==> config.mk <==
export PLATFORM = ihp-sg13g2
export DESIGN_NAME = xadc_drp_sequencer_flat
export DESIGN_NICKNAME = d
export VERILOG_FILES = /design/src/rtl/xadc_drp_sequencer_pkg.sv /design/src/rtl/xadc_drp_sequencer_if.sv /design/src/rtl/xadc_drp_sequencer_decimator.sv /design/src/rtl/xadc_drp_sequencer.sv /design/src/flat_wrapper.sv
export SDC_FILE = /design/constraint.sdc
export NUM_CORES = 1
export LEC_CHECK = 0
export BUFFER_PORTS_ARGS = -buffer_cell sg13g2_buf_2
export CORE_MARGIN = 20
export CORE_UTILIZATION = 53
export CTS_CLUSTER_DIAMETER = 100
export DETAILED_ROUTE_END_ITERATION = 8
export PLACE_DENSITY = 0.77
export SLEW_MARGIN = 20
export SYNTH_ARGS = -nofsm -noshare
export SYNTH_HDL_FRONTEND = slang
export SYNTH_SLANG_ARGS = --single-unit
==> constraint.sdc <==
create_clock -name clk -period 2.25 [get_ports clk]
set_clock_uncertainty 0.2 [all_clocks]
set_input_delay 0.3375 -clock clk [delete_from_list [all_inputs] [get_ports clk]]
set_output_delay 0.3375 -clock clk [all_outputs]
set_load 0.01 [all_outputs]
==> src/rtl/xadc_drp_sequencer_pkg.sv <==
// Shared types and constants for the XADC DRP read sequencer.
`timescale 1ns/1ps
package xadc_drp_package;

    localparam int XADC_DRP_DATA_WIDTH = 16;

    typedef logic [6:0] xadc_drp_addr_t;

    // Default result registers read by a sweep.
    localparam xadc_drp_addr_t VAUX4  = 7'h14;
    localparam xadc_drp_addr_t VAUX12 = 7'h1C;

    // Value stored in a result slot whose DRP read never completed.
    localparam logic [XADC_DRP_DATA_WIDTH-1:0] XADC_DRP_TIMEOUT_FILL = 16'hFFFF;

    typedef enum logic [1:0] {
        SEQ_IDLE   = 2'd0,
        SEQ_ISSUE  = 2'd1,
        SEQ_WAIT   = 2'd2,
        SEQ_OUTPUT = 2'd3
    } seq_state_t;

endpackage

==> src/rtl/xadc_drp_sequencer_if.sv <==
// DRP read port and AXI-Stream output bundle of the sequencer.
// Stream handshake: a beat transfers in any cycle where m_axis_tvalid and
// m_axis_tready are both high; once raised, tvalid and tdata/tlast hold
// steady until that transfer cycle.
`timescale 1ns/1ps
interface xadc_drp_sequencer_if #(
    parameter int OUT_W = 32
);
    import xadc_drp_package::*;

    xadc_drp_addr_t                 xadc_daddr;
    logic                           xadc_den;
    logic                           xadc_drdy;
    logic [XADC_DRP_DATA_WIDTH-1:0] xadc_do;
    logic [OUT_W-1:0]               m_axis_tdata;
    logic                           m_axis_tvalid;
    logic                           m_axis_tready;
    logic                           m_axis_tlast;

    modport master (
        output xadc_daddr, xadc_den, m_axis_tdata, m_axis_tvalid, m_axis_tlast,
        input  xadc_drdy, xadc_do, m_axis_tready
    );

    modport slave (
        input  xadc_daddr, xadc_den, m_axis_tdata, m_axis_tvalid, m_axis_tlast,
        output xadc_drdy, xadc_do, m_axis_tready
    );

endinterface

==> src/rtl/xadc_drp_sequencer_decimator.sv <==
// Divides XADC end-of-sequence pulses down to sweep triggers.
`timescale 1ns/1ps
module xadc_eos_decimator #(
    parameter int DECIM_WIDTH = 16
) (
    input  logic                   clk,
    input  logic                   rst_n,
    input  logic                   enable,
    input  logic [DECIM_WIDTH-1:0] decimation,
    input  logic                   eos,
    output logic                   trigger
);

    logic [DECIM_WIDTH-1:0] count_q;
    logic [DECIM_WIDTH-1:0] last_count;

    // A decimation of 0 behaves like 1. The >= compare means a decimation
    // lowered below the running count fires on the next eos instead of
    // wrapping the counter.
    assign last_count = (decimation == '0) ? '0 : decimation - DECIM_WIDTH'(1);
    assign trigger    = enable && eos && (count_q >= last_count);

    // Count eos pulses while enabled; restart after each trigger.
    always_ff @(posedge clk or negedge rst_n) begin
        if (!rst_n) begin
            count_q <= '0;
        end else if (!enable) begin
            count_q <= '0;
        end else if (eos) begin
            count_q <= trigger ? '0 : count_q + DECIM_WIDTH'(1);
        end
    end

endmodule

==> src/rtl/xadc_drp_sequencer.sv <==
// Reads a fixed list of XADC result registers over DRP every Nth
// end-of-sequence and emits them as a single AXI-Stream beat.
// Optional: define XADC_DRP_SEQ_TIMESTAMP_EN to append a 32-bit cycle
// timestamp, captured at the trigger, in the top 32 bits of tdata.
`timescale 1ns/1ps
module xadc_drp_sequencer
    import xadc_drp_package::*;
#(
    parameter int                      NUM_CHANNELS   = 2,
    parameter logic [NUM_CHANNELS*7-1:0] CHANNEL_ADDRS = {VAUX12, VAUX4},
    parameter int                      TIMEOUT_CYCLES = 64,
    parameter int                      DECIM_WIDTH    = 16
) (
    input  logic                   clk,
    input  logic                   rst_n,
    input  logic                   enable,
    input  logic [DECIM_WIDTH-1:0] decimation,
    input  logic                   xadc_eos,
    xadc_drp_sequencer_if.master   bus,
    output logic                   busy,
    output logic [15:0]            overrun_count,
    output logic                   timeout_err
);

    localparam int RES_W = NUM_CHANNELS * XADC_DRP_DATA_WIDTH;
    localparam int IDX_W = (NUM_CHANNELS > 1) ? $clog2(NUM_CHANNELS) : 1;
    localparam int TMR_W = $clog2(TIMEOUT_CYCLES);

    seq_state_t         state_q, state_d;
    logic [IDX_W-1:0]   idx_q;
    logic [TMR_W-1:0]   timer_q;
    logic [RES_W-1:0]   result_q;
    xadc_drp_addr_t     daddr_q;
    logic [15:0]        overrun_q;
    logic               timeout_err_q;
    logic               trigger;
    logic               last_slot;
    logic               timed_out;
    logic               sweep_start;
    logic               advance;

    xadc_eos_decimator #(
        .DECIM_WIDTH (DECIM_WIDTH)
    ) u_decimator (
        .clk        (clk),
        .rst_n      (rst_n),
        .enable     (enable),
        .decimation (decimation),
        .eos        (xadc_eos),
        .trigger    (trigger)
    );

    assign last_slot = (idx_q == IDX_W'(NUM_CHANNELS - 1));
    assign timed_out = (timer_q == TMR_W'(TIMEOUT_CYCLES - 1));

    // State register.
    always_ff @(posedge clk or negedge rst_n) begin
        if (!rst_n) begin
            state_q <= SEQ_IDLE;
        end else begin
            state_q <= state_d;
        end
    end

    // Next-state logic; drdy in the timeout cycle counts as a normal read.
    always_comb begin
        state_d     = state_q;
        sweep_start = 1'b0;
        advance     = 1'b0;
        case (state_q)
            SEQ_IDLE: begin
                if (trigger) begin
                    state_d     = SEQ_ISSUE;
                    sweep_start = 1'b1;
                end
            end
            SEQ_ISSUE: state_d = SEQ_WAIT;
            SEQ_WAIT: begin
                if (bus.xadc_drdy || timed_out) begin
                    advance = 1'b1;
                    state_d = last_slot ? SEQ_OUTPUT : SEQ_ISSUE;
                end
            end
            SEQ_OUTPUT: begin
                if (bus.m_axis_tready) begin
                    state_d = SEQ_IDLE;
                end
            end
            default: state_d = SEQ_IDLE;
        endcase
    end

    // Slot index and DRP address, loaded on entry to each ISSUE.
    always_ff @(posedge clk or negedge rst_n) begin
        if (!rst_n) begin
            idx_q   <= '0;
            daddr_q <= '0;
        end else if (sweep_start) begin
            idx_q   <= '0;
            daddr_q <= CHANNEL_ADDRS[6:0];
        end else if (advance && !last_slot) begin
            idx_q   <= idx_q + IDX_W'(1);
            daddr_q <= CHANNEL_ADDRS[7*(int'(idx_q) + 1) +: 7];
        end
    end

    // drdy timeout timer: cleared in ISSUE, counts while waiting.
    always_ff @(posedge clk or negedge rst_n) begin
        if (!rst_n) begin
            timer_q <= '0;
        end else if (state_q == SEQ_ISSUE) begin
            timer_q <= '0;
        end else if (state_q == SEQ_WAIT && !timed_out) begin
            timer_q <= timer_q + TMR_W'(1);
        end
    end

    // Result slots and the sticky timeout flag.
    always_ff @(posedge clk or negedge rst_n) begin
        if (!rst_n) begin
            result_q      <= '0;
            timeout_err_q <= 1'b0;
        end else if (advance) begin
            result_q[XADC_DRP_DATA_WIDTH*int'(idx_q) +: XADC_DRP_DATA_WIDTH] <=
                bus.xadc_drdy ? bus.xadc_do : XADC_DRP_TIMEOUT_FILL;
            if (!bus.xadc_drdy) begin
                timeout_err_q <= 1'b1;
            end
        end
    end

    // Saturating count of triggers that arrive while a sweep is in progress.
    always_ff @(posedge clk or negedge rst_n) begin
        if (!rst_n) begin
            overrun_q <= '0;
        end else if (trigger && state_q != SEQ_IDLE && overrun_q != 16'hFFFF) begin
            overrun_q <= overrun_q + 16'd1;
        end
    end

`ifdef XADC_DRP_SEQ_TIMESTAMP_EN
    logic [31:0] cycle_q;
    logic [31:0] stamp_q;

    // Free-running cycle counter, sampled when a sweep is accepted.
    always_ff @(posedge clk or negedge rst_n) begin
        if (!rst_n) begin
            cycle_q <= '0;
            stamp_q <= '0;
        end else begin
            cycle_q <= cycle_q + 32'd1;
            if (sweep_start) begin
                stamp_q <= cycle_q;
            end
        end
    end

    assign bus.m_axis_tdata = {stamp_q, result_q};
`else
    assign bus.m_axis_tdata = result_q;
`endif

    assign bus.xadc_daddr    = daddr_q;
    assign bus.xadc_den      = (state_q == SEQ_ISSUE);
    assign bus.m_axis_tvalid = (state_q == SEQ_OUTPUT);
    assign bus.m_axis_tlast  = (state_q == SEQ_OUTPUT);
    assign busy              = (state_q != SEQ_IDLE);
    assign overrun_count     = overrun_q;
    assign timeout_err       = timeout_err_q;

endmodule

==> src/flat_wrapper.sv <==
// flat-port wrapper written by rule: the top's interface ports become plain ports
module xadc_drp_sequencer_flat import xadc_drp_package::*;
#(
    parameter int                      NUM_CHANNELS   = 2,
    parameter logic [NUM_CHANNELS*7-1:0] CHANNEL_ADDRS = {VAUX12, VAUX4},
    parameter int                      TIMEOUT_CYCLES = 64,
    parameter int                      DECIM_WIDTH    = 16
)
  (clk, rst_n, enable, decimation, xadc_eos, busy, overrun_count, timeout_err, bus_xadc_daddr, bus_xadc_den, bus_m_axis_tdata, bus_m_axis_tvalid, bus_m_axis_tlast, bus_xadc_drdy, bus_xadc_do, bus_m_axis_tready);
  xadc_drp_sequencer_if #(.OUT_W(((32)))) bus_i ();
  input  logic clk;
  input  logic rst_n;
  input  logic enable;
  input  logic [DECIM_WIDTH-1:0] decimation;
  input  logic xadc_eos;
  output logic busy;
  output logic [15:0] overrun_count;
  output logic timeout_err;
  output wire logic [$bits(bus_i.xadc_daddr)-1:0] bus_xadc_daddr;
  output wire logic [$bits(bus_i.xadc_den)-1:0] bus_xadc_den;
  output wire logic [$bits(bus_i.m_axis_tdata)-1:0] bus_m_axis_tdata;
  output wire logic [$bits(bus_i.m_axis_tvalid)-1:0] bus_m_axis_tvalid;
  output wire logic [$bits(bus_i.m_axis_tlast)-1:0] bus_m_axis_tlast;
  input wire logic [$bits(bus_i.xadc_drdy)-1:0] bus_xadc_drdy;
  input wire logic [$bits(bus_i.xadc_do)-1:0] bus_xadc_do;
  input wire logic [$bits(bus_i.m_axis_tready)-1:0] bus_m_axis_tready;
  assign bus_xadc_daddr = bus_i.xadc_daddr;
  assign bus_xadc_den = bus_i.xadc_den;
  assign bus_m_axis_tdata = bus_i.m_axis_tdata;
  assign bus_m_axis_tvalid = bus_i.m_axis_tvalid;
  assign bus_m_axis_tlast = bus_i.m_axis_tlast;
  assign bus_i.xadc_drdy = bus_xadc_drdy;
  assign bus_i.xadc_do = bus_xadc_do;
  assign bus_i.m_axis_tready = bus_m_axis_tready;
  xadc_drp_sequencer #(.NUM_CHANNELS(NUM_CHANNELS), .CHANNEL_ADDRS(CHANNEL_ADDRS), .TIMEOUT_CYCLES(TIMEOUT_CYCLES), .DECIM_WIDTH(DECIM_WIDTH)) u_core (.clk(clk), .rst_n(rst_n), .enable(enable), .decimation(decimation), .xadc_eos(xadc_eos), .bus(bus_i), .busy(busy), .overrun_count(overrun_count), .timeout_err(timeout_err));
endmodule
* After elaboration in Yosys (flattened, before gate mapping)
Cells that the tools add are included.
** Word-level totals
- Register bits :: 81
- Bits in latches :: 0
- Bits in writable memories :: 0
- Bits in read-only memories :: 0
- Bits of input ports :: 38
- Word-level logic and storage cells :: 67
- Memories kept :: 0
** Operators by class
- $add $sub $neg :: 7
- $mul :: 1
- Div/mod/pow operators :: 0
- $lt $le $gt $ge :: 1
- Eq/ne operators :: 9
- Shifts and indexed selects :: 3
- Mux-type cells :: 21
- Bitwise operators :: 1
- Reductions and logical operators :: 16
** Operators by type and width (count)
- $mux W16 :: 5
- $neg A5 Y33 :: 1
- $shift A16 B33 Y32 const A :: 1
- $shiftx A16 B33 Y32 :: 1
- $add A16 B1 Y16 const B :: 2
- $bwmux W32 :: 1
- $mul A4 B32 Y32 const A :: 1
- $shiftx A14 B32 Y7 const A :: 1
- $ge A16 B16 Y1 :: 1
- $logic_not A16 Y1 :: 1
- $ne A16 B16 Y1 const B :: 1
- $sub A16 B1 Y16 const B :: 1
- $mux W7 :: 2
- $mux W6 :: 2
- $mux W2 :: 4
- $ne A2 B1 Y1 const B :: 4
- $pmux W2 S4 :: 1
- $add A6 B1 Y6 const B :: 1
- $eq A6 B6 Y1 const B :: 1
- $logic_and A1 B1 Y1 :: 6
- $mux W1 :: 6
- $reduce_bool A2 Y1 :: 3
- $eq A2 B2 Y1 const B :: 2
- $reduce_and A3 Y1 :: 1
- 8 further kinds :: 9

* Longest topological paths before layout
Gate-level depths: netlist of the first run.
- Depth after elaboration :: 7
- Gate-level depth with buffers :: 12

* Modules after synthesis
From an unflattened synthesis of the first run, not the netlist that was laid out.
** Unflattened totals
- Cells, all modules :: 505
- Area, all modules :: 7937.7 um^2
** By module, submodules not included
- xadc_drp_sequencer :: times used 1, cells each 288, area an instance 5040.3 um^2, seq. area each 2939.3 um^2
- xadc_eos_decimator :: times used 1, cells each 217, area an instance 2897.4 um^2, seq. area each 783.8 um^2

* Least setup slack after synthesis of the first run
Ideal clock, no wire load.
- Path type :: input -> register
- From :: input decimation[0]
- To :: register u_core.overrun_q[12] (netlist: u_core.overrun_count[12])
- Library setup time :: 0.126 ns
- Data arrival time :: 1.795 ns
- Slack :: 0.129 ns
- Stages :: 11
- Path buffers :: 3
- Path through :: buf_4 > nor4_2 > and4_1 > mux2_1 > a21o_1 > a21o_1 > a221oi_1 > buf_8 > buf_8 > nand3b_1 > xnor2_1
** Between the ends
- Word-level cells in the longest chain between the ends :: 6
- Elaborated cells between the ends (all ways) :: 7
- Those cells by class :: add/sub (1); order compare (1); mux (1); reduce/logical (4)
** Ends and longest elaborated chain
- start: declaration :: line flat_wrapper.sv:14 : input logic [DECIM_WIDTH-1:0] decimation;
- $sub A16 B1 Y16 / $logic_not A16 Y1 (equally long branches) :: line xadc_drp_sequencer_decimator.sv:20 : assign last_count = (decimation == '0) ? '0 : decimation - DECIM_WIDTH'(1);
- $mux W16 (*) :: line xadc_drp_sequencer_decimator.sv:20
- $ge A16 B16 Y1 (*) :: line xadc_drp_sequencer_decimator.sv:21 : assign trigger = enable && eos && (count_q >= last_count);
- $logic_and A1 B1 Y1 (*) :: line xadc_drp_sequencer_decimator.sv:21
- $logic_and A1 B1 Y1 (*) (2 in a row) :: line xadc_drp_sequencer.sv:136 : end else if (trigger && state_q != SEQ_IDLE && overrun_q != 16'hFFFF) begin
- end signal: assignment :: line xadc_drp_sequencer.sv:137 : overrun_q <= overrun_q + 16'd1;
- end: declaration :: line xadc_drp_sequencer.sv:34 : logic [15:0] overrun_q;
Every way passes the cells marked *; elsewhere a longest branch is shown, timed or not.
A chain may end at the register's enable or synchronous reset.

* Final worst setup path of the first run
- From :: register u_core.timer_q[0]
- To :: register u_core.result_q[12] (netlist: u_core.bus.m_axis_tdata[12])
** Between the ends
- Word-level cells in the longest chain between the ends :: 4
** Ends and longest elaborated chain
- start: declaration :: line xadc_drp_sequencer.sv:31 : logic [TMR_W-1:0] timer_q;
- start signal: assignment :: line xadc_drp_sequencer.sv:114 : timer_q <= timer_q + TMR_W'(1);
- $eq A6 B6 Y1 :: line xadc_drp_sequencer.sv:54 : assign timed_out = (timer_q == TMR_W'(TIMEOUT_CYCLES - 1));
- $logic_or A1 B1 Y1 :: line xadc_drp_sequencer.sv:79 : if (bus.xadc_drdy || timed_out) begin
- $mux W1 :: line xadc_drp_sequencer.sv:79
- $mux W1 :: line xadc_drp_sequencer.sv:70 : case (state_q)
- end signal: indexed assignment :: line xadc_drp_sequencer.sv:124 : result_q[XADC_DRP_DATA_WIDTH*int'(idx_q) +: XADC_DRP_DATA_WIDTH] <=
- end: declaration :: line xadc_drp_sequencer.sv:32 : logic [RES_W-1:0] result_q;
No other way between the ends.

==> results of run 1 <==
[power by group]
group | internal (W) | switching [W]
sequential | 0.00201 | 0.0000728
clock | 0.000542 | 0.000346
combinational | 0.000235 | 0.000374
[synthesized netlist by cell type]
| cell | n |
|---|---|
| nand3_1 | 17 |
| buf_1 | 34 |
| nand2_2 | 1 |
| nand4_1 | 6 |
| tielo | 1 |
| buf_8 | 4 |
| a21o_1 | 8 |
| a22oi_1 | 25 |
| nor2_1 | 58 |
| nor4_2 | 2 |
| and4_1 | 5 |
| and3_1 | 4 |
| a21oi_2 | 1 |
| and2_1 | 11 |
| nor2b_1 | 14 |
| nor4_1 | 6 |
| o21ai_1 | 23 |
| xor2_1 | 9 |
| or4_1 | 4 |
| buf_16 | 1 |
| dfrbpq_1 | 75 |
| buf_4 | 4 |
| nand2b_1 | 14 |
| inv_1 | 34 |
| a21oi_1 | 34 |
| or3_1 | 3 |
| nor3_2 | 1 |
| xnor2_1 | 22 |
| nor3_1 | 13 |
| buf_2 | 4 |
| nor2_2 | 10 |
| or2_1 | 8 |
| a221oi_1 | 6 |
| nand2_1 | 28 |
| nand3b_1 | 17 |
| mux2_1 | 5 |
[worst reg2reg max path: stages, from the launching register on]
cell and delay (ns):
dfrbpq_1 0.23, and4_1 0.21, and2_1 0.12, a21oi_1 0.11, a21oi_1 0.19, nand2_1 0.17, nor2_1 0.11, buf_1 0.18
buf_1 0.20, nor2_1 0.07, a21oi_1 0.07
[flip-flops by register name, summed over array words and instances (netlist names)]
signal	flops
u_core.bus.xadc_daddr	1
u_core.state_q	2
u_core.u_decimator.count_q	16
u_core.timeout_err	1
u_core.timer_q	6
u_core.overrun_count	16
u_core.idx_q	1
u_core.bus.m_axis_tdata	32
[area by class of cell]
type                            count  share of cell area [%]
Inverter                           34                   1.995
Sequential cell                    75                   39.60
Clock buffer                       17                   4.225
Clock inverter                      5                  0.2934
Tie cell                            4                  0.3129
Multi-Input combinational cell    355                   38.82
Timing Repair Buffer              154                   14.75
[cell families (layout without fill, tap and decap cells)]
family | after synthesis | count (layout)
AOI/OAI and AO/OA | 97 | 97
xor gates and xnor gates | 31 | 31
buffers and inverters | 81 | 210
DFF | 75 | 75
muxes | 5 | 5
other | 1 | 4
and+or+nand+nor | 222 | 222
[per-layer routing]
| metal | global-route usage [%] | up-vias |
|---|---|---|
| Metal5 | 0 | - |
| Metal4 | 0 | 0 |
| Metal3 | 12.62 | 115 |
| Metal2 | 21.86 | 1824 |
| Metal1 | - | 2043 |
[worst paths after layout]
check	start	endpoint	slack (ns)	depth (start not counted)
min	bus_xadc_do[0]	u_core.bus.m_axis_tdata[16]$_DFFE_PN0P_	0.02	3
max reg2reg	u_core.timer_q[0]$_DFFE_PN0P_	u_core.bus.m_axis_tdata[12]$_DFFE_PN0P_	0.27	10
min in group asynchronous	rst_n	u_core.bus.m_axis_tdata[15]$_DFFE_PN0P_	0.38	2
min reg2reg	u_core.bus.m_axis_tdata[19]$_DFFE_PN0P_	u_core.bus.m_axis_tdata[19]$_DFFE_PN0P_	0.09	2
max in group asynchronous	rst_n	u_core.bus.m_axis_tdata[23]$_DFFE_PN0P_	0.89	5
max	u_core.timer_q[0]$_DFFE_PN0P_	u_core.bus.m_axis_tdata[12]$_DFFE_PN0P_	0.27	10
[per-stage QoR]
stage               cells  TNS, ns
global route          644        0
CTS                   642        0
detailed placement    618   -2.426
finish                644        0
global placement      617        0
floorplan             515        0
[repair_timing]
item,CTS,global route
setup endpoints to repair,0,3
setup buffers,0,1
hold endpoints to repair,3,4
resized for setup,0,0
hold buffers,2,1
==> impl_metrics.ini, run 1 <==
[clock_tree]
htree_levels = 4
cts_tree = done
cts-root-buf = buf_4
clockBufferDepth = 2
path_clk_slew_ns = 0.03
clk_latency_ns = 0.33
cts_sinks = 75
cts_buffers = 17

[worst_setup_path]
worst_ep_required_time_ns = 2.26
critPathArrivalTime_ns = 1.99
max_stage_delay_ns = 0.23
path_buf_inv = 2
startpoint_type = register
crit_fanout = 8
crit_top_cell = a21oi_1
cp_slowest_cell = dfrbpq_1
critical_path_class = reg2reg
end_kind = register
cp_cell_sequence = and4_1 > and2_1 > a21oi_1 > a21oi_1 > nand2_1 > nor2_1 > buf_1 > buf_1 > nor2_1 > a21oi_1
crit_family = simple AND/OR/NAND/NOR gates

[power_and_ir_drop]
power.total_w = 0.003580
p_per_area_nw_per_um2 = 385.9
p_leak_nw = 365.3
irDropWorstVdd_v = 0.005494

[synth]
synth_area_leaders = dfrbpq_1, nor2_1, xnor2_1, a21oi_1, a22oi_1
synth_top_cell_by_area = dfrbpq_1
netlist_instances = 512
yosysSeqAreaShare_pct = 46.23
avgSynthCellArea_um2 = 15.53
synth_comb_area_leader = simple AND/OR/NAND/NOR gates
synthMuxAreaShare_pct = 1.141
synth_compound_gate_area_share_pct = 12.48
synth_seq_cells = 75
synth-xor-area-share_pct = 5.661
ys_warn_count = 1
yosys.area_share.simple_pct = 26.02
syn_area_um2 = 7949
synth_cell_types = 36
post-synth-top-area-fraction_pct = 46.23

[global_route]
grt_util_all_layers_pct = 8.342
grt-ovfl-total = 0
grt_pass1_vias = 4066
antenna_found_initial = 0
grt_pass1_wl_um = 25530
grt_max_degree = 17

[timing]
rsz0062_at_grt = false
finalSetupViolCount = 0
hold_violations = 0
drv_fanout = 1
fmax_mhz = 504.6
max_slew.worst_pin.slew_ns = 0.3276
slew_viol_final = 0
fin_crit_ns = 1.982
setup_slack_ns = 0.2683
timing.final.crit_share_pct = 88.08
hold_slack_ns = 0.02186
maxSlewHeadroom_pct = 86.94

[routing]
wl_metal3_um = 6708
drtIter0Drc = 260
topRoutingLayerUsed = Metal4
antenna_left = 0
wl_metal4_um = 508
wl_metal2_um = 8524
avgViaCountPerCell = 6.183
drt_pre_antenna_iters = 4
drt_wl_total_um = 15740
drc = 0
detail_route.wl_per_cell_um = 24.44
num_vias = 3982

[floorplan]
rows = 31
n_tap_cell = 0
core_um2 = 14290
die_x_um = 162.5
die-area_um2 = 26390
dieHeight_um = 162.5
initial_core_util_pct = 55.64
pin_count = 98

[status]
outcome = finished, violations left
failed_checks = fanout limit

[layout]
utilization_pct = 64.94
drive_gt1_share_pct = 20.65
multi_input_area_um2 = 3602
syn2layout_area_growth_pct = 16.71
postLayoutCellArea_um2 = 9277
fill_cells = 739
nets = 679
layout_commonest_cell = buf_2
most-common-layout-cells = buf_2, dfrbpq_1, nor2_1
seqCellArea_um2 = 3674
antenna_cells = 0

[flow_run]
maxCapViolations = 0

[place]
dpl_cell_area_um2 = 8802
dp_hpwl_um = 12650
io_buffers = 93
pre_cts_ws_ns = -0.1257
gp_congestion = 0.5274

[worst_hold_path]
hold_class = in2reg
Power figures use the tool's default switching activity.
==> inputs of run 2 (changes only) <==
--- a/constraint.sdc
+++ b/constraint.sdc
@@ -4,2 +4,2 @@
 set_output_delay 0.3375 -clock clk [all_outputs]
-set_load 0.01 [all_outputs]
+set_load 0.05 [all_outputs]
==> run 2 against run 1 <==
Net effect:
- the run still ends with fanout limit unresolved
- non-clock buffer count down 1
- maximum frequency down 2.3%
- first-iteration DRC count decreased by 15%
- final area barely moved
- sequential power barely moved
- critical path type is now in2reg
- worst hold slack worse by 0.0020 ns
- largest cell class unchanged
==> impl_metrics.ini, run 2 (synthesis results as in run 1) <==
[status]
outcome = finished, violations left
failed_checks = fanout limit

[worst_hold_path]
hold_depth = 3
min_from = bus_xadc_do[0]
hold_class = in2reg
hold-path-endpoint = u_core.bus.m_axis_tdata[0]$_DFFE_PN0P_

[floorplan]
die_x_um = 162.5
n_tap_cell = 0
rows = 31
die-area_um2 = 26390
initial_core_util_pct = 55.64
dieHeight_um = 162.5
core_um2 = 14290
pin_count = 98

[routing]
drc = 0
avgViaCountPerCell = 5.899
drt_pre_antenna_iters = 5
wl_metal4_um = 308
antenna_left = 0
drt_wl_total_um = 15310
num_vias = 3793
wl_metal3_um = 6706
wl_metal2_um = 8273
detail_route.wl_per_cell_um = 23.81
drtIter0Drc = 220

[timing]
finalSetupViolCount = 0
maxSlewHeadroom_pct = 89.44
hold_violations = 0
fmax_mhz = 493.1
slew_viol_final = 0
fin_crit_ns = 2.028
rsz0062_at_grt = false
timing.final.crit_share_pct = 90.13
drv_fanout = 1
max_slew.worst_pin.slew_ns = 0.2648

[layout]
most-common-layout-cells = buf_2, dfrbpq_1, nor2_1
drive_gt1_share_pct = 20.68
antenna_cells = 0
layout_commonest_cell = buf_2
fill_cells = 730
instances_no_fill = 643
largest_reg_flops = 32
nets = 678
syn2layout_area_growth_pct = 16.62

[worst_setup_path]
rr_startpoint = u_core.timer_q[0]$_DFFE_PN0P_
reg2reg_depth = 10
ff2ff_setup_slack_ns = 0.27
path_depth = 13
critical_path_class = in2reg
crit_family = buffers and inverters
startpoint_type = input port
path_buf_inv = 5
worstReg2RegEnd = u_core.bus.m_axis_tdata[13]$_DFFE_PN0P_
max_stage_delay_ns = 0.21
critPathArrivalTime_ns = 2.04
cp_cell_sequence = buf_2 > nor4_2 > buf_1 > buf_1 > nand3_1 > a22oi_1 > a221oi_1 > nor3_1 > a221oi_1 > buf_8 > o21ai_1 > buf_4 > nor2_1
end_kind = register
crit_fanout = 8
worst_ep_required_time_ns = 2.26
cp_slowest_cell = nor4_2

[clock_tree]
clk_latency_ns = 0.33
cts_tree = done
cts-root-buf = buf_4
cts_resized = 0
path_clk_slew_ns = 0.03
clockBufferDepth = 2
cts_buffers = 17
htree_levels = 4
cts_sinks = 75

[power_and_ir_drop]
p_leak_nw = 365.6
p_sw_w = 0.001002
pwr-share-seq_pct = 55.0
p_clk_share_pct = 23.2
p_per_area_nw_per_um2 = 409.2
swShare_pct = 26.41
power.total_w = 0.003794
p_comb_share_pct = 21.8
p_int_w = 0.002791
irDropWorstVdd_v = 0.007603

[global_route]
grt_pass1_wl_um = 24560
grt_max_degree = 17
grt-ovfl-total = 0
grt_util_all_layers_pct = 7.994
grt_pass1_vias = 3943
antenna_found_initial = 0

[flow_run]
maxCapViolations = 0

[place]
io_buffers = 93
dp_hpwl_um = 12270
gp_congestion = 0.5275
dp_cells = 618
==> run 2: cell types whose count changed in the layout (fill, tap and decap cells not counted) <==
cell,before,now
buf_1,50,49
==> run 2: stage by stage <==
stage / TNS [ns] / utilization, % / hold slack (ns) / instance area, um^2 / worst slack [ns]
6_report: 0 / 64.88 / 0.01990 / 9270 / 0.2220
3_5_place_dp: -2.206 / 61.61 / 0.07668 / 8802 / -0.1222
5_1_grt: 0 / 64.88 / 0.001153 / 9270 / 0.04971
2_1_floorplan: 0 / - / 0.08365 / 7971 / 0.1143
4_1_cts: 0 / 64.77 / 0.003436 / 9253 / 0.1885
3_3_place_gp: 0 / 61.56 / 0.07576 / 8794 / 0.01523
==> run 2: how the worst max path moves through the flow <==
stage	endpoint	startpoint	slack, ns
2_1_floorplan	u_core.overrun_count[12]$_DFFE_PN0P_	decimation[0]	0.11
3_3_place_gp	u_core.u_decimator.count_q[8]$_DFFE_PN0P_	decimation[1]	0.02
3_5_place_dp	u_core.u_decimator.count_q[7]$_DFFE_PN0P_	decimation[1]	-0.12
4_1_cts	u_core.u_decimator.count_q[7]$_DFFE_PN0P_	decimation[1]	0.19
5_1_grt	u_core.bus.m_axis_tdata[13]$_DFFE_PN0P_	u_core.timer_q[0]$_DFFE_PN0P_	0.05
6_report	u_core.u_decimator.count_q[7]$_DFFE_PN0P_	decimation[1]	0.22
==> run 2: timing repair <==
| item | CTS | global route |
|---|---|---|
| hold endpoints to repair | 3 | 1 |
| setup buffers | 0 | 0 |
| hold buffers | 2 | 1 |
| setup endpoints to repair | 0 | 0 |
==> run 2: layer usage <==
| layer | vias up | global-route usage, % | share of wire (%) |
|---|---|---|---|
| Metal4 | 2 | 0.08694 | 2.0 |
| Metal5 | - | 0 | 0.16 |
| Metal2 | 1693 | 19.89 | 54 |
| Metal3 | 57 | 12.83 | 44 |
| Metal1 | 2041 | - | - |
==> run 2: power groups by stage <==
stage / clock network (W) / registers [W] / logic (W)
2_1_floorplan: 0 / 0.00226 / 0.000390
3_3_place_gp: 0 / 0.00210 / 0.000806
3_5_place_dp: 0 / 0.00210 / 0.000822
5_1_grt: 0.000949 / 0.00210 / 0.000902
6_report: 0.000882 / 0.00208 / 0.000827
4_1_cts: 0.000901 / 0.00208 / 0.000829
==> run 2: worst min-delay path, cell delays in order <==
cell,delay (ns)
buf_2,0.05
nor2_1,0.04
a21oi_1,0.06
==> run 2: layout make-up <==
cell class / count / area [um^2] / share of cell area (%)
inverters: 34 / 185.1 / 1.996
repair buffers: 153 / 1361 / 14.68
flip-flops and latches: 75 / 3674 / 39.64
clock buffers: 17 / 391.9 / 4.228
tie cells: 4 / 29.03 / 0.3132
clock inverters: 5 / 27.22 / 0.2936
multi-input cells: 355 / 3602 / 38.85
==> inputs of run 3 (changes only) <==
- clock period: 2.25 -> 2.29 ns (I/O delays scaled with it)
==> run 3 against run 2 <==
Net effect:
- die area did not move
- final area shrank 0.96%
- worst hold slack improved by 0.0092 ns
- non-clock buffer count decreased by 10
- sequential power about the same
- wire length rose by 2.9%
- total power fell by 1.7%
- first-iteration DRC count shrank 12%
- via count up 2.0%
- the run still ends with fanout limit unresolved
==> impl_metrics.ini, run 3 (synthesis results as in run 1) <==
[power_and_ir_drop]
p_leak_nw = 373.4
power.total_w = 0.003728
irDropWorstVdd_v = 0.009641
p_per_area_nw_per_um2 = 406.0

[clock_tree]
clk_latency_ns = 0.33
cts_sinks = 75
clockBufferDepth = 2
path_clk_slew_ns = 0.03
cts-root-buf = buf_4
htree_levels = 4
cts_setup_buffers = 0
cts_buffers = 17
cts_tree = done

[global_route]
antenna_found_initial = 0
grt-ovfl-total = 0
grt_max_degree = 17
grt_util_all_layers_pct = 8.326
grt_pass1_vias = 3995
grt_pass1_wl_um = 25420

[routing]
drt_wl_total_um = 15760
num_vias = 3869
drtIter0Drc = 193
antenna_left = 0
drc = 0
avgViaCountPerCell = 6.112
drt_pre_antenna_iters = 5
detail_route.wl_per_cell_um = 24.89

[layout]
syn2layout_area_growth_pct = 15.50
nets = 668
postLayoutCellArea_um2 = 9181
largest_reg_flops = 32
fill_cells = 723
multi_input_area_um2 = 3602
seqCellArea_um2 = 3674
antenna_cells = 0
drive_gt1_share_pct = 20.38
layout_commonest_cell = buf_2
most-common-layout-cells = buf_2, dfrbpq_1, nor2_1

[timing]
timing.final.crit_share_pct = 86.96
fin_crit_ns = 1.991
hold_violations = 0
rsz0062_at_grt = false
finalSetupViolCount = 0
tns_ns = 0
slew_viol_final = 0
drv_fanout = 1
max_slew.worst_pin.slew_ns = 0.3063
maxSlewHeadroom_pct = 87.78
fmax_mhz = 502.2

[floorplan]
dieHeight_um = 162.5
core_um2 = 14290
n_tap_cell = 0
die_x_um = 162.5
rows = 31
die-area_um2 = 26390
pin_count = 98
initial_core_util_pct = 55.64

[worst_setup_path]
rr_startpoint = u_core.timer_q[0]$_DFFE_PN0P_
ff2ff_setup_slack_ns = 0.30
worst_ep_required_time_ns = 2.29
worstReg2RegEnd = u_core.bus.m_axis_tdata[3]$_DFFE_PN0P_
critPathArrivalTime_ns = 1.99
critical_path_class = reg2reg
crit_fanout = 8
startpoint_type = register
end_kind = register
reg2reg_depth = 10

[status]
failed_checks = fanout limit
outcome = finished, violations left

[worst_hold_path]
hold_class = in2async

[flow_run]
maxCapViolations = 0

[place]
gp_congestion = 0.5249
dpl_cell_area_um2 = 8729
io_buffers = 93
dp_hpwl_um = 12520
-- run 3: cell types whose count changed in the layout (fill, tap and decap cells not counted), sizes merged --
cell	change
buf	-9
dlygate4sd3	-1
-- run 3: repair_timing --
item,CTS,global route
gates resized for setup,0,0
hold buffers,1,1
hold endpoints to repair,2,1
-- run 3: through the flow --
stage | instances | setup slack, ns | hold WS (ns) | util (%)
6_report | 633 | 0.2986 | 0.02909 | 64.26
5_1_grt | 633 | 0.1314 | 0.01689 | 64.26
4_1_cts | 632 | 0.3059 | 0.001948 | 64.15
3_5_place_dp | 609 | -0.03616 | 0.08723 | 61.10
3_3_place_gp | 609 | 0.03139 | 0.07707 | 61.10
2_1_floorplan | 515 | 0.1483 | 0.08365 | -
-- run 3: final cells by class --
cell class	instances	area share (%)
Clock buffer	17	4.269
Clock inverter	5	0.2964
Inverter	34	2.016
Multi-Input combinational cell	355	39.23
Sequential cell	75	40.02
Tie cell	4	0.3162
Timing Repair Buffer	143	13.85
-- run 3: where the power goes --
part	internal [W]	switching (W)
clock	0.000533	0.000336
sequential	0.00198	0.0000748
combinational	0.000230	0.000579
-- run 3: worst max-delay path: stages (launching register included) --
cell and delay, ns:
dfrbpq_1 0.23, and4_1 0.22, and2_1 0.12, a21oi_1 0.12, a21oi_1 0.17, nand2_1 0.15
nor2_1 0.10, buf_1 0.17, buf_1 0.21, nor2_1 0.10, a21oi_1 0.08
-- run 3: worst max path at each step --
stage | cells after the start | to | start | slack [ns]
6_report | 10 | u_core.bus.m_axis_tdata[3]$_DFFE_PN0P_ | u_core.timer_q[0]$_DFFE_PN0P_ | 0.30
5_1_grt | 10 | u_core.bus.m_axis_tdata[3]$_DFFE_PN0P_ | u_core.timer_q[0]$_DFFE_PN0P_ | 0.13
4_1_cts | 13 | u_core.overrun_count[15]$_DFFE_PN0P_ | decimation[1] | 0.31
3_5_place_dp | 13 | u_core.overrun_count[15]$_DFFE_PN0P_ | decimation[1] | -0.04
3_3_place_gp | 13 | u_core.u_decimator.count_q[7]$_DFFE_PN0P_ | decimation[1] | 0.03
2_1_floorplan | 11 | u_core.overrun_count[12]$_DFFE_PN0P_ | decimation[0] | 0.15
-- run 3: routing by layer --
| metal | share of wire (%) | wire, um | GRT usage, % | vias up |
|---|---|---|---|---|
| Metal1 | - | - | - | 2016 |
| Metal2 | 55 | 8618 | 21.21 | 1773 |
| Metal3 | 42 | 6658 | 12.90 | 80 |
| Metal4 | 3.0 | 480 | 0.2087 | 0 |
| Metal5 | 0 | 0 | 0 | - |
